### config.mk
export PLATFORM = asap7
export DESIGN_NAME = byte_lane_deserializer_flat
export DESIGN_NICKNAME = d
export VERILOG_FILES = /design/src/rtl/byte_lane_deserializer_if.sv /design/src/rtl/byte_lane_deserializer.sv /design/src/flat_wrapper.sv
export SDC_FILE = /design/constraint.sdc
export NUM_CORES = 1
export LEC_CHECK = 0
export ABC_AREA = 1
export BUFFER_PORTS_ARGS = -buffer_cell BUFx2_ASAP7_75t_R
export CORE_MARGIN = 1.5
export CORE_UTILIZATION = 40
export CORNER = BC
export CTS_CLUSTER_DIAMETER = 10
export DETAILED_ROUTE_END_ITERATION = 7
export GPL_ROUTABILITY_DRIVEN = 0
export MAX_ROUTING_LAYER = M5
export PLACE_DENSITY = 0.63
export SYNTH_ARGS = -nofsm -noshare
export SYNTH_HDL_FRONTEND = slang
export SYNTH_SLANG_ARGS = --single-unit
### constraint.sdc
# times in ps, capacitances in fF
create_clock -name clk -period 193 [get_ports clk]
set_input_delay 19.3 -clock clk [delete_from_list [all_inputs] [get_ports clk]]
set_output_delay 19.3 -clock clk [all_outputs]
set_load 10 [all_outputs]
### src/rtl/byte_lane_deserializer_if.sv
// Serial byte stream in, four-lane frame out, for byte_lane_deserializer.
// The slave modport is the deserializer; the master modport is whatever feeds and drains it.
interface byte_lane_deserializer_if #(
  parameter int DATA_WIDTH = 8
);
  logic [DATA_WIDTH-1:0] in_data;
  logic                  in_valid;
  logic                  in_ready;
  logic                  in_flush;
  logic [DATA_WIDTH-1:0] out_a;
  logic [DATA_WIDTH-1:0] out_b;
  logic [DATA_WIDTH-1:0] out_c;
  logic [DATA_WIDTH-1:0] out_d;
  logic [2:0]            out_count;
  logic                  out_valid;
  logic                  out_ready;

  modport master (
    output in_data, in_valid, in_flush, out_ready,
    input  in_ready, out_a, out_b, out_c, out_d, out_count, out_valid
  );

  modport slave (
    input  in_data, in_valid, in_flush, out_ready,
    output in_ready, out_a, out_b, out_c, out_d, out_count, out_valid
  );
endinterface

### src/rtl/byte_lane_deserializer.sv
// Packs a valid/ready byte stream into 4-lane frames, with flush-to-pad early close.
// Define BYTE_LANE_DESER_PINGPONG_EN to add a second collection buffer for 1 byte/cycle throughput.
module byte_lane_deserializer #(
  parameter int                    DATA_WIDTH = 8,
  parameter logic [DATA_WIDTH-1:0] FILL_VALUE = '0
) (
  input logic                    clk,
  input logic                    rst_n,
  byte_lane_deserializer_if.slave bus
);
  localparam int LANES = 4;
  typedef logic [DATA_WIDTH-1:0] lane_t;

  lane_t      base_lanes    [LANES];
  lane_t      fill_lanes    [LANES];
  lane_t      out_lanes_reg [LANES];
  logic [1:0] idx_reg;
  logic [1:0] idx_step;
  logic [2:0] count_reg;
  logic [2:0] close_count;
  logic       collect_en;
  logic       byte_xfer;
  logic       close;

  assign byte_xfer     = bus.in_valid && bus.in_ready;
  assign bus.out_a     = out_lanes_reg[0];
  assign bus.out_b     = out_lanes_reg[1];
  assign bus.out_c     = out_lanes_reg[2];
  assign bus.out_d     = out_lanes_reg[3];
  assign bus.out_count = count_reg;

  // Frame closes on the 4th byte, or on flush once at least one byte is (or is being) stored.
  always_comb begin
    close       = 1'b0;
    close_count = 3'd4;
    idx_step    = idx_reg;
    if (byte_xfer) begin
      if (idx_reg == 2'd3) begin
        close = 1'b1;
      end else if (bus.in_flush) begin
        close       = 1'b1;
        close_count = {1'b0, idx_reg} + 3'd1;
      end else begin
        idx_step = idx_reg + 2'd1;
      end
    end else if (collect_en && bus.in_flush && idx_reg != 2'd0) begin
      close       = 1'b1;
      close_count = {1'b0, idx_reg};
    end
  end

  genvar gi;
  generate
    for (gi = 0; gi < LANES; gi++) begin : g_fill
      assign fill_lanes[gi] = (byte_xfer && idx_reg == 2'(gi)) ? bus.in_data :
                              (close && 3'(gi) >= close_count) ? FILL_VALUE :
                              base_lanes[gi];
    end
  endgenerate

`ifdef BYTE_LANE_DESER_PINGPONG_EN
  lane_t      col_lanes_reg [LANES];
  logic [2:0] col_count_reg;
  logic       col_done_reg;
  logic       out_valid_reg;
  logic       out_free;

  assign collect_en    = !col_done_reg;
  assign bus.in_ready  = rst_n && collect_en;
  assign bus.out_valid = out_valid_reg;
  // Output slot is usable this edge if empty or being handed off right now.
  assign out_free      = !out_valid_reg || bus.out_ready;

  generate
    for (gi = 0; gi < LANES; gi++) begin : g_base
      assign base_lanes[gi] = col_lanes_reg[gi];
    end
  endgenerate

  always_ff @(posedge clk) begin
    if (!rst_n) begin
      for (int k = 0; k < LANES; k++) begin
        out_lanes_reg[k] <= '0;
        col_lanes_reg[k] <= '0;
      end
      count_reg     <= '0;
      col_count_reg <= '0;
      idx_reg       <= '0;
      col_done_reg  <= 1'b0;
      out_valid_reg <= 1'b0;
    end else begin
      if (out_valid_reg && bus.out_ready) out_valid_reg <= 1'b0;
      if (col_done_reg) begin
        if (out_free) begin
          for (int k = 0; k < LANES; k++) out_lanes_reg[k] <= col_lanes_reg[k];
          count_reg     <= col_count_reg;
          out_valid_reg <= 1'b1;
          col_done_reg  <= 1'b0;
        end
      end else begin
        for (int k = 0; k < LANES; k++) col_lanes_reg[k] <= fill_lanes[k];
        idx_reg <= close ? 2'd0 : idx_step;
        if (close) begin
          // Completed frame bypasses the collection buffer when the output can take it.
          if (out_free) begin
            for (int k = 0; k < LANES; k++) out_lanes_reg[k] <= fill_lanes[k];
            count_reg     <= close_count;
            out_valid_reg <= 1'b1;
          end else begin
            col_count_reg <= close_count;
            col_done_reg  <= 1'b1;
          end
        end
      end
    end
  end
`else
  typedef enum logic {FILL, FULL} state_t;

  state_t     state_reg;
  state_t     state_next;
  lane_t      lanes_next [LANES];
  logic [1:0] idx_next;
  logic [2:0] count_next;

  assign collect_en    = (state_reg == FILL);
  assign bus.in_ready  = rst_n && collect_en;
  assign bus.out_valid = (state_reg == FULL);

  generate
    for (gi = 0; gi < LANES; gi++) begin : g_base
      assign base_lanes[gi] = out_lanes_reg[gi];
    end
  endgenerate

  always_comb begin
    state_next = state_reg;
    idx_next   = idx_reg;
    count_next = count_reg;
    for (int k = 0; k < LANES; k++) lanes_next[k] = out_lanes_reg[k];
    case (state_reg)
      FILL: begin
        for (int k = 0; k < LANES; k++) lanes_next[k] = fill_lanes[k];
        idx_next = idx_step;
        if (close) begin
          state_next = FULL;
          idx_next   = 2'd0;
          count_next = close_count;
        end
      end
      FULL: begin
        if (bus.out_ready) state_next = FILL;
      end
      default: state_next = FILL;
    endcase
  end

  always_ff @(posedge clk) begin
    if (!rst_n) begin
      state_reg <= FILL;
      idx_reg   <= '0;
      count_reg <= '0;
      for (int k = 0; k < LANES; k++) out_lanes_reg[k] <= '0;
    end else begin
      state_reg <= state_next;
      idx_reg   <= idx_next;
      count_reg <= count_next;
      for (int k = 0; k < LANES; k++) out_lanes_reg[k] <= lanes_next[k];
    end
  end
`endif
endmodule

### src/flat_wrapper.sv
// flat-port wrapper written by rule: the top's interface ports become plain ports
module byte_lane_deserializer_flat 
#(
  parameter int                    DATA_WIDTH = 8,
  parameter logic [DATA_WIDTH-1:0] FILL_VALUE = '0
)
  (clk, rst_n, bus_in_data, bus_in_valid, bus_in_flush, bus_out_ready, bus_in_ready, bus_out_a, bus_out_b, bus_out_c, bus_out_d, bus_out_count, bus_out_valid);
  byte_lane_deserializer_if #(.DATA_WIDTH(DATA_WIDTH)) bus_i ();
  input logic clk;
  input logic rst_n;
  input wire logic [$bits(bus_i.in_data)-1:0] bus_in_data;
  input wire logic [$bits(bus_i.in_valid)-1:0] bus_in_valid;
  input wire logic [$bits(bus_i.in_flush)-1:0] bus_in_flush;
  input wire logic [$bits(bus_i.out_ready)-1:0] bus_out_ready;
  output wire logic [$bits(bus_i.in_ready)-1:0] bus_in_ready;
  output wire logic [$bits(bus_i.out_a)-1:0] bus_out_a;
  output wire logic [$bits(bus_i.out_b)-1:0] bus_out_b;
  output wire logic [$bits(bus_i.out_c)-1:0] bus_out_c;
  output wire logic [$bits(bus_i.out_d)-1:0] bus_out_d;
  output wire logic [$bits(bus_i.out_count)-1:0] bus_out_count;
  output wire logic [$bits(bus_i.out_valid)-1:0] bus_out_valid;
  assign bus_i.in_data = bus_in_data;
  assign bus_i.in_valid = bus_in_valid;
  assign bus_i.in_flush = bus_in_flush;
  assign bus_i.out_ready = bus_out_ready;
  assign bus_in_ready = bus_i.in_ready;
  assign bus_out_a = bus_i.out_a;
  assign bus_out_b = bus_i.out_b;
  assign bus_out_c = bus_i.out_c;
  assign bus_out_d = bus_i.out_d;
  assign bus_out_count = bus_i.out_count;
  assign bus_out_valid = bus_i.out_valid;
  byte_lane_deserializer #(.DATA_WIDTH(DATA_WIDTH), .FILL_VALUE(FILL_VALUE)) u_core (.clk(clk), .rst_n(rst_n), .bus(bus_i));
endmodule
==> out/results.ini, run 1 <==
[outcome]
outcome = complete, no violations

[die]
die_y_um = 11.5
std_cell_rows = 31
coreArea_um2 = 71.0
pin_count = 50
die-width_um = 11.5
initial_utilization_pct = 41.0
die_area_um2 = 133

[synth]
yosys.area_share.simple_pct = 25.5
synthesis.area_um2 = 29.1
synth_cell_types = 21
synthTopCellsByArea = DFFHQNx1, AOI21x1, NAND2x1
yosysSeqAreaShare_pct = 38.1
avgSynthCellArea_um2 = 0.127
netlist_instances = 230
synth_xor_xnor_area_share_pct = 1.10
ys_warn_count = 1
synth_top_area_share_pct = 38.1
synthAdderAreaFrac_pct = 0
synth-seq-cells = 38
synth_compound_area_share_pct = 22.3
synth_comb_area_leader = simple AND/OR/NAND/NOR gates
synth_nets = 243
yosysTopAreaCell = DFFHQNx1

[cells_and_area]
drive_above_1_share_pct = 34.0
areaGrowthSynthToFinish_pct = 20.8
final_cell_mix = BUFx2, INVx1, NAND2x1
final_area_um2 = 35.2
fin_cells = 350
nNetsFinal = 300
final_util_pct = 49.6
num_antenna_cells = 0
final_common_cell = BUFx2
largest_reg_flops = 32

[critical_path]
cp_slowest_cell = DFFHQNx2
r2r_start = u_core.bus.out_valid
crit_start = u_core.bus.out_valid
path_cells = BUFx6f -> NAND3x1 -> NOR2x2 -> NOR2x2 -> INVx2 -> AOI21x1 -> BUFx6f -> NAND2x1 -> AOI21x1
rrSetupSlack_ps = 5
start_kind = flip-flop
crit_cells = 9
crit_path_end_kind = flip-flop
crit_fanout = 8
max_stage_delay_ps = 58
cp.arrival_ps = 215
worst-r2r-cell-count = 9
worst_ep_required_time_ps = 220
critPathBufInv = 3
crit_path_end = u_core.out_lanes_reg[1][1]
r2r_end = u_core.out_lanes_reg[1][1]
cp_top_family = flip-flops
path_class = reg -> reg

[global_route]
grt_pass1_vias = 1899
grt.overflow.total = 0
grt_pass1_wl_um = 926
grt_max_degree = 29
track_usage_pct = 6.97

[timing]
hold_violations = 0
tightest_slew_ps = 68.9
max_freq_mhz = 5330
period_needed_ps = 188
slew_violations = 0
setup_viol = 0
fin_worst_skew_ps = 2.42
min_period_over_period_pct = 97.2
rsz0062_at_grt = true
max_slew_margin_pct = 78.5

[clocking]
cts_buffer_depth = 2
cts_tree = built
path_clk_slew_ps = 27
clock_latency_ps = 39
cts.htree.levels = 2
cts_buffers = 5
cts_root_buf = BUFx2
cts_sinks = 38

[routing]
wl_per_cell_um = 1.63
post-route-drc-count = 0
initialDrtViolationCount = 70
avgViaCountPerCell = 5.73
dr_wl_m4_um = 38
m2_length_um = 257
antenna_left = 0
drt-total-wl_um = 572
vias = 2007
detail_route.first_pass.iterations = 4
routed-wl-m3_um = 242

[power]
power_density_mw_per_mm2 = 16300
p_leak_nw = 22.9
max-vdd-ir-drop_uv = 3610

[placed_design]
hpwl_um = 439
port_buffers = 49
placedCellCount = 335
place_area_um2 = 33.8

[flow_run]
drv_cap = 0

[worst_hold_path]
hold_depth = 3
min_path_type = in -> reg

-- layer usage --
metal	GRT usage, %	share of wire, %
M3	9.25	42
M6	-	0
M5	2.48	5.9
M2	12.9	45
M7	-	0
M4	1.72	6.6
-- per-stage QoR --
stage,hold WS [ps],setup TNS (ps),power [mW],setup slack [ps]
after floorplan,24.3,0,0.406,17.3
final,1.51,0,0.573,5.49
after CTS,0.227,0,0.574,5.16
after detailed placement,39.6,-24.4,0.428,-4.21
after global placement,39.2,-1.84,0.428,-0.598
after global routing,0.244,-5.89,0.589,-1.45
-- power breakdown --
group          total (mW)  switching [mW]  leakage, nW  internal [mW]
clock network       0.152           0.101        0.353         0.0511
logic               0.113          0.0778         16.2         0.0356
registers           0.308         0.00326         6.28          0.305
-- worst min path at each step --
stage                    from                    endpoint  slack, ps
2_1_floorplan  bus_in_data[0]  u_core.out_lanes_reg[2][0]         24
3_3_place_gp            rst_n        u_core.bus.out_valid         39
3_5_place_dp            rst_n        u_core.bus.out_valid         40
4_1_cts        bus_in_data[4]  u_core.out_lanes_reg[3][4]        0.2
5_1_grt        bus_in_data[1]  u_core.out_lanes_reg[1][1]        0.2
6_report       bus_in_data[5]  u_core.out_lanes_reg[1][5]          2
-- layout make-up --
| cell class | count | area, um2 |
|---|---|---|
| Fill cell | 404 | 35.8 |
| Multi-Input combinational cell | 130 | 14.3 |
| Clock buffer | 7 | 0.510 |
| Inverter | 44 | 1.94 |
| Clock inverter | 1 | 0.0729 |
| Timing Repair Buffer | 68 | 5.44 |
| Sequential cell | 38 | 11.1 |
| Tap cell | 62 | 1.81 |
-- cell usage after synthesis --
library cell and n:
INVx1 43, OAI21x1 14, XOR2x2 1, BUFx6f 7, AO21x1 1, AND3x1 5, AND2x2 1, XNOR2x2 1
NOR2x1 4, NOR2x2 3, OR4x1 8, AOI21x1 30, OA211x2 10, NAND2x1 39, NAND2x2 2, BUFx3 2
BUFx2 9, INVx2 1, OA21x2 1, NAND3x1 10, DFFHQNx1 38
-- tightest hold or removal path: stages --
cell	delay (ps)
BUFx2	16
NAND2x1	11
AOI21x1	7
-- timing repair --
action | CTS | global route
endpoints found under the hold margin | 3 | 4
resized for setup | 1 | 3
setup buffers | 1 | 0
gates cloned | 0 | 0
setup endpoints to repair | 8 | 16
pin swaps | 0 | 0
hold buffers | 3 | 3
-- cell families after synthesis --
| family | count (synthesis) |
|---|---|
| AND/OR/NAND/NOR | 72 |
| buffers and inverters | 62 |
| AO/OA/AOI/OAI | 56 |
| flip-flops | 38 |
| XOR/XNOR | 2 |
Note: power is estimated with default switching activity, not from simulation.
==> run 2, diff against run 1 <==
ABC_AREA = unset   (was 1)
PLACE_DENSITY = 0.65   (was 0.63)
SKIP_LAST_GASP = 1   (was unset)
==> out/results.ini, run 2 <==
[synth]
ys_warn_count = 1
async_flop_share_pct = 0
yosys_most_used_dff = DFFHQNx1
synth_nets = 183
avgSynthCellArea_um2 = 0.134
synthesis.area_um2 = 22.8
netlist_instances = 170
synth_top_area_share_pct = 48.5
synth-seq-cells = 38
yosys-top-cells-count = INVx1, DFFHQNx1, AO32x1, NAND2x1, OA211x2
yosysTopAreaCell = DFFHQNx1
synth_cell_types = 25
yosysMostFrequentCell = INVx1
yosysSeqAreaShare_pct = 48.5
synthTopCellsByArea = DFFHQNx1, AO32x1, INVx1

[global_route]
grt_max_degree = 30
grt_pass1_wl_um = 792
grt.overflow.total = 0
track_usage_pct = 7.25
grt_pass1_vias = 1665

[cells_and_area]
final_common_cell = BUFx2
final_cell_mix = BUFx2, INVx1, DFFHQNx1
largest_reg_flops = 32
num_antenna_cells = 0
multi_input_area_um2 = 8.68
drive_above_1_share_pct = 40.4
seq_area_um2 = 11.1
n_fill_cell = 285
nNetsFinal = 240
areaGrowthSynthToFinish_pct = 24.4

[timing]
hold_violations = 0
rsz0062_at_grt = false
tns_ps = 0
slew_violations = 0
max_slew_margin_pct = 78.9
fin_worst_skew_ps = 3.15
period_needed_ps = 177
min_period_over_period_pct = 91.7
setup_viol = 0
max_freq_mhz = 5650
tightest_slew_ps = 67.4

[critical_path]
r2r_start = u_core.bus.out_valid
worst_ep_required_time_ps = 174
crit_start = u_core.bus.out_valid
path_cells = AND2x2 -> BUFx2
max_stage_delay_ps = 65
path_class = reg -> out
worst-r2r-cell-count = 5
crit_path_end_kind = primary output
start_kind = flip-flop
crit_fanout = 11
rrSetupSlack_ps = 22
r2r_end = u_core.out_lanes_reg[0][1]
cp.arrival_ps = 158
cp_slowest_cell = DFFHQNx1

[routing]
post-route-drc-count = 0
detail_route.first_pass.iterations = 4
wl_per_cell_um = 1.74
initialDrtViolationCount = 51
vias = 1732
drt-total-wl_um = 492
avgViaCountPerCell = 6.14
antenna_left = 0

[clocking]
cts_buffers = 5
cts_tree = built
cts.htree.levels = 2
path_clk_slew_ps = 26
clock_latency_ps = 39
post-cts-setup-buffer-count = 0
cts_buffer_depth = 2
cts.repair.resized = 0
cts_sinks = 38
cts_root_buf = BUFx2

[power]
switching_share_pct = 28.9
max-vdd-ir-drop_uv = 4580
p_sw_mw = 0.178
power_density_mw_per_mm2 = 21600
p_leak_nw = 17.1
finalPower_mw = 0.615
seqPwrFrac_pct = 51.3
combPwrFrac_pct = 18.2
clock_power_share_pct = 30.5
internal_power_mw = 0.437

[outcome]
outcome = complete, no violations

[worst_hold_path]
min_path_type = in -> reg
hold_start = bus_out_ready
hold_depth = 3
holdPathEnd = u_core.bus.out_valid

[die]
std_cell_rows = 27
die-width_um = 10.6
pin_count = 50
initial_utilization_pct = 41.8
die_y_um = 10.6
die_area_um2 = 111
coreArea_um2 = 54.7

[flow_run]
drv_cap = 0

[placed_design]
hpwl_um = 361
port_buffers = 49

run 2: cell type report:
class	instances	area share, %
well taps	54	5.54
inverters	41	6.36
repair buffers	61	15.8
multi-input cells	80	30.5
clock buffers	8	2.77
flip-flops and latches	38	39.0
run 2: logic make-up after synthesis:
kind of cell,count (synthesis),synth area share [%]
compound gates,49,24.9
flops,38,48.5
buf+inv,52,13.5
simple gates,31,13.1
run 2: repair_timing:
item                                    in CTS  in global routing
endpoints found under the setup margin       0                  0
hold buffers                                 8                  0
endpoints found under the hold margin       24                  0
run 2: power by group through the flow:
stage	Combinational, mW	Sequential, mW	Clock (mW)
finish	0.112	0.316	0.187
global route	0.116	0.317	0.197
CTS	0.112	0.316	0.188
detailed placement	0.108	0.328	0
global placement	0.108	0.328	0
floorplan	0.0932	0.325	0
run 2: through the flow:
step	cell area (um2)	utilization, %	std cells	hold slack, ps	setup slack, ps
5_1_grt	28.4	52.0	282	0.319	9.66
3_3_place_gp	27.1	49.5	266	38.0	24.3
4_1_cts	28.4	52.0	282	1.04	14.9
6_report	28.4	52.0	282	2.04	16.0
2_1_floorplan	22.8	-	170	20.7	19.6
3_5_place_dp	27.1	49.5	266	38.0	22.3
run 2: routing by layer:
metal | vias up | wire length, um | part of all wire, % | global-route usage (%)
M3 | 96 | 219 | 45 | 9.92
M5 | 0 | 27 | 5.5 | 2.18
M1 | 701 | - | - | -
M7 | - | 0 | 0 | -
M4 | 35 | 47 | 9.6 | 2.94
M6 | 0 | 0 | 0 | -
M2 | 900 | 198 | 40 | 12.3
run 2: worst max-delay path, delay by kind of cell, from the launching register on:
family                 cells  cell delay (ps)
DFF                        1               65
and+or+nand+nor            1               27
buffers and inverters      1               25
run 2: worst max-delay path by stage:
stage                                      end  slack (ps)  cells past startpoint
CTS                               bus_in_ready          15                      2
detailed placement  u_core.out_lanes_reg[0][1]          22                      5
global placement    u_core.out_lanes_reg[0][1]          24                      5
floorplan              u_core.bus.out_count[2]          20                      4
finish                            bus_in_ready          16                      2
global route                     bus_out_valid          10                      2
==> run 3, diff against run 2 <==
CTS_BUF_LIST = BUFx4_ASAP7_75t_R BUFx8_ASAP7_75t_R BUFx16f_ASAP7_75t_R   (was unset)
==> out/results.ini, run 3 (synthesis gave the netlist of run 2 again) <==
[clocking]
cts_root_buf = BUFx4
post-cts-setup-buffer-count = 0
cts.htree.levels = 2
cts_sinks = 38
clock_latency_ps = 41
path_clk_slew_ps = 16
cts_tree = built
cts_buffer_depth = 2
cts.repair.resized = 0
cts_buffers = 5

[global_route]
track_usage_pct = 7.24
grtUsagem2_pct = 12.4
grt_pass1_vias = 1663
m4_usage_pct = 2.94
grt_pass1_wl_um = 792
grt.overflow.total = 0
grt_max_degree = 30
top_usage_layer = M2
use_m3_pct = 9.92

[cells_and_area]
final_cell_mix = BUFx2, INVx1, DFFHQNx1
final_common_cell = BUFx2
num_antenna_cells = 0
areaGrowthSynthToFinish_pct = 24.7
final_util_pct = 52.1
largest_reg_flops = 32
drive_above_1_share_pct = 40.4
fin_cells = 282
nNetsFinal = 240

[power]
switching_share_pct = 28.3
max-vdd-ir-drop_uv = 5070
power_density_mw_per_mm2 = 22000
finalPower_mw = 0.627
seqPwrFrac_pct = 50.6
p_sw_mw = 0.178
clock_power_share_pct = 31.5
internal_power_mw = 0.449
p_leak_nw = 17.2
combPwrFrac_pct = 17.8

[routing]
vias = 1721
initialDrtViolationCount = 86
post-route-drc-count = 0
wl_per_cell_um = 1.74
avgViaCountPerCell = 6.10
detail_route.first_pass.iterations = 4
antenna_left = 0
drt-total-wl_um = 490

[timing]
hold_violations = 0
whs_ps = 0.920
setup_viol = 0
tightest_slew_ps = 67.4
fin_worst_skew_ps = 1.93
period_needed_ps = 177
max_slew_margin_pct = 78.9
max_freq_mhz = 5640
slew_violations = 0
min_period_over_period_pct = 91.9
tns_ps = 0
rsz0062_at_grt = false

[die]
die_area_um2 = 111
initial_utilization_pct = 41.8
std_cell_rows = 27
pin_count = 50
coreArea_um2 = 54.7
die_y_um = 10.6
die-width_um = 10.6

[placed_design]
port_buffers = 49
placedCellCount = 266
hpwl_um = 361

[worst_hold_path]
hold_start = bus_out_ready
min_path_type = in -> reg
holdPathEnd = u_core.bus.out_valid
hold_depth = 3

[critical_path]
start_kind = flip-flop
crit_path_end_kind = primary output
rrSetupSlack_ps = 24
worst-r2r-cell-count = 5
cp.arrival_ps = 158
r2r_start = u_core.bus.out_valid
worst_ep_required_time_ps = 174
r2r_end = u_core.out_lanes_reg[0][1]
path_class = reg -> out
crit_fanout = 11

[flow_run]
drv_cap = 0

[outcome]
outcome = complete, no violations

==> run 3: cell type report <==
class	count	area [um2]
fill	282	26.2
sequential	38	11.1
multi-input combinational	80	8.68
timing repair buffer	61	4.51
inverter	41	1.81
tap	54	1.57
clock buffer	7	0.787
clock inverter	1	0.0583
==> run 3: power groups by stage <==
stage	Clock, mW	Combinational (mW)	Sequential, mW
after floorplan	0	0.0932	0.325
after global placement	0	0.108	0.328
after detailed placement	0	0.108	0.328
after CTS	0.198	0.112	0.317
after global routing	0.207	0.116	0.317
final	0.198	0.112	0.317
==> run 3: what timing repair did <==
action,4_1_cts,5_1_grt
hold buffers,8,0
endpoints found under the setup margin,0,0
hold endpoints to repair,26,0
==> run 3: routing by layer <==
| layer | up-vias | wire (um) |
|---|---|---|
| M1 | 701 | - |
| M2 | 881 | 197 |
| M3 | 103 | 216 |
| M4 | 36 | 50 |
| M5 | 0 | 26 |
| M6 | 0 | 0 |
| M7 | - | 0 |
==> run 3: worst max-delay path by stage <==
stage	from	to	slack, ps
5_1_grt	u_core.bus.out_valid	bus_out_valid	11
2_1_floorplan	u_core.bus.out_valid	u_core.bus.out_count[2]	20
3_5_place_dp	u_core.bus.out_valid	u_core.out_lanes_reg[0][1]	22
4_1_cts	u_core.bus.out_valid	bus_in_ready	15
6_report	u_core.bus.out_valid	bus_in_ready	16
3_3_place_gp	u_core.bus.out_valid	u_core.out_lanes_reg[0][1]	24
==> run 3: metrics by stage <==
step | cell area (um2) | worst slack (ps)
after global placement | 27.1 | 24.3
after detailed placement | 27.1 | 22.3
after floorplan | 22.8 | 19.6
after global routing | 28.5 | 10.5
final | 28.5 | 15.6
after CTS | 28.5 | 15.1
==> run 3: worst max-delay path: stages, from the launching register on <==
cell,delay (ps)
DFFHQNx1,63
AND2x2,27
BUFx2,25
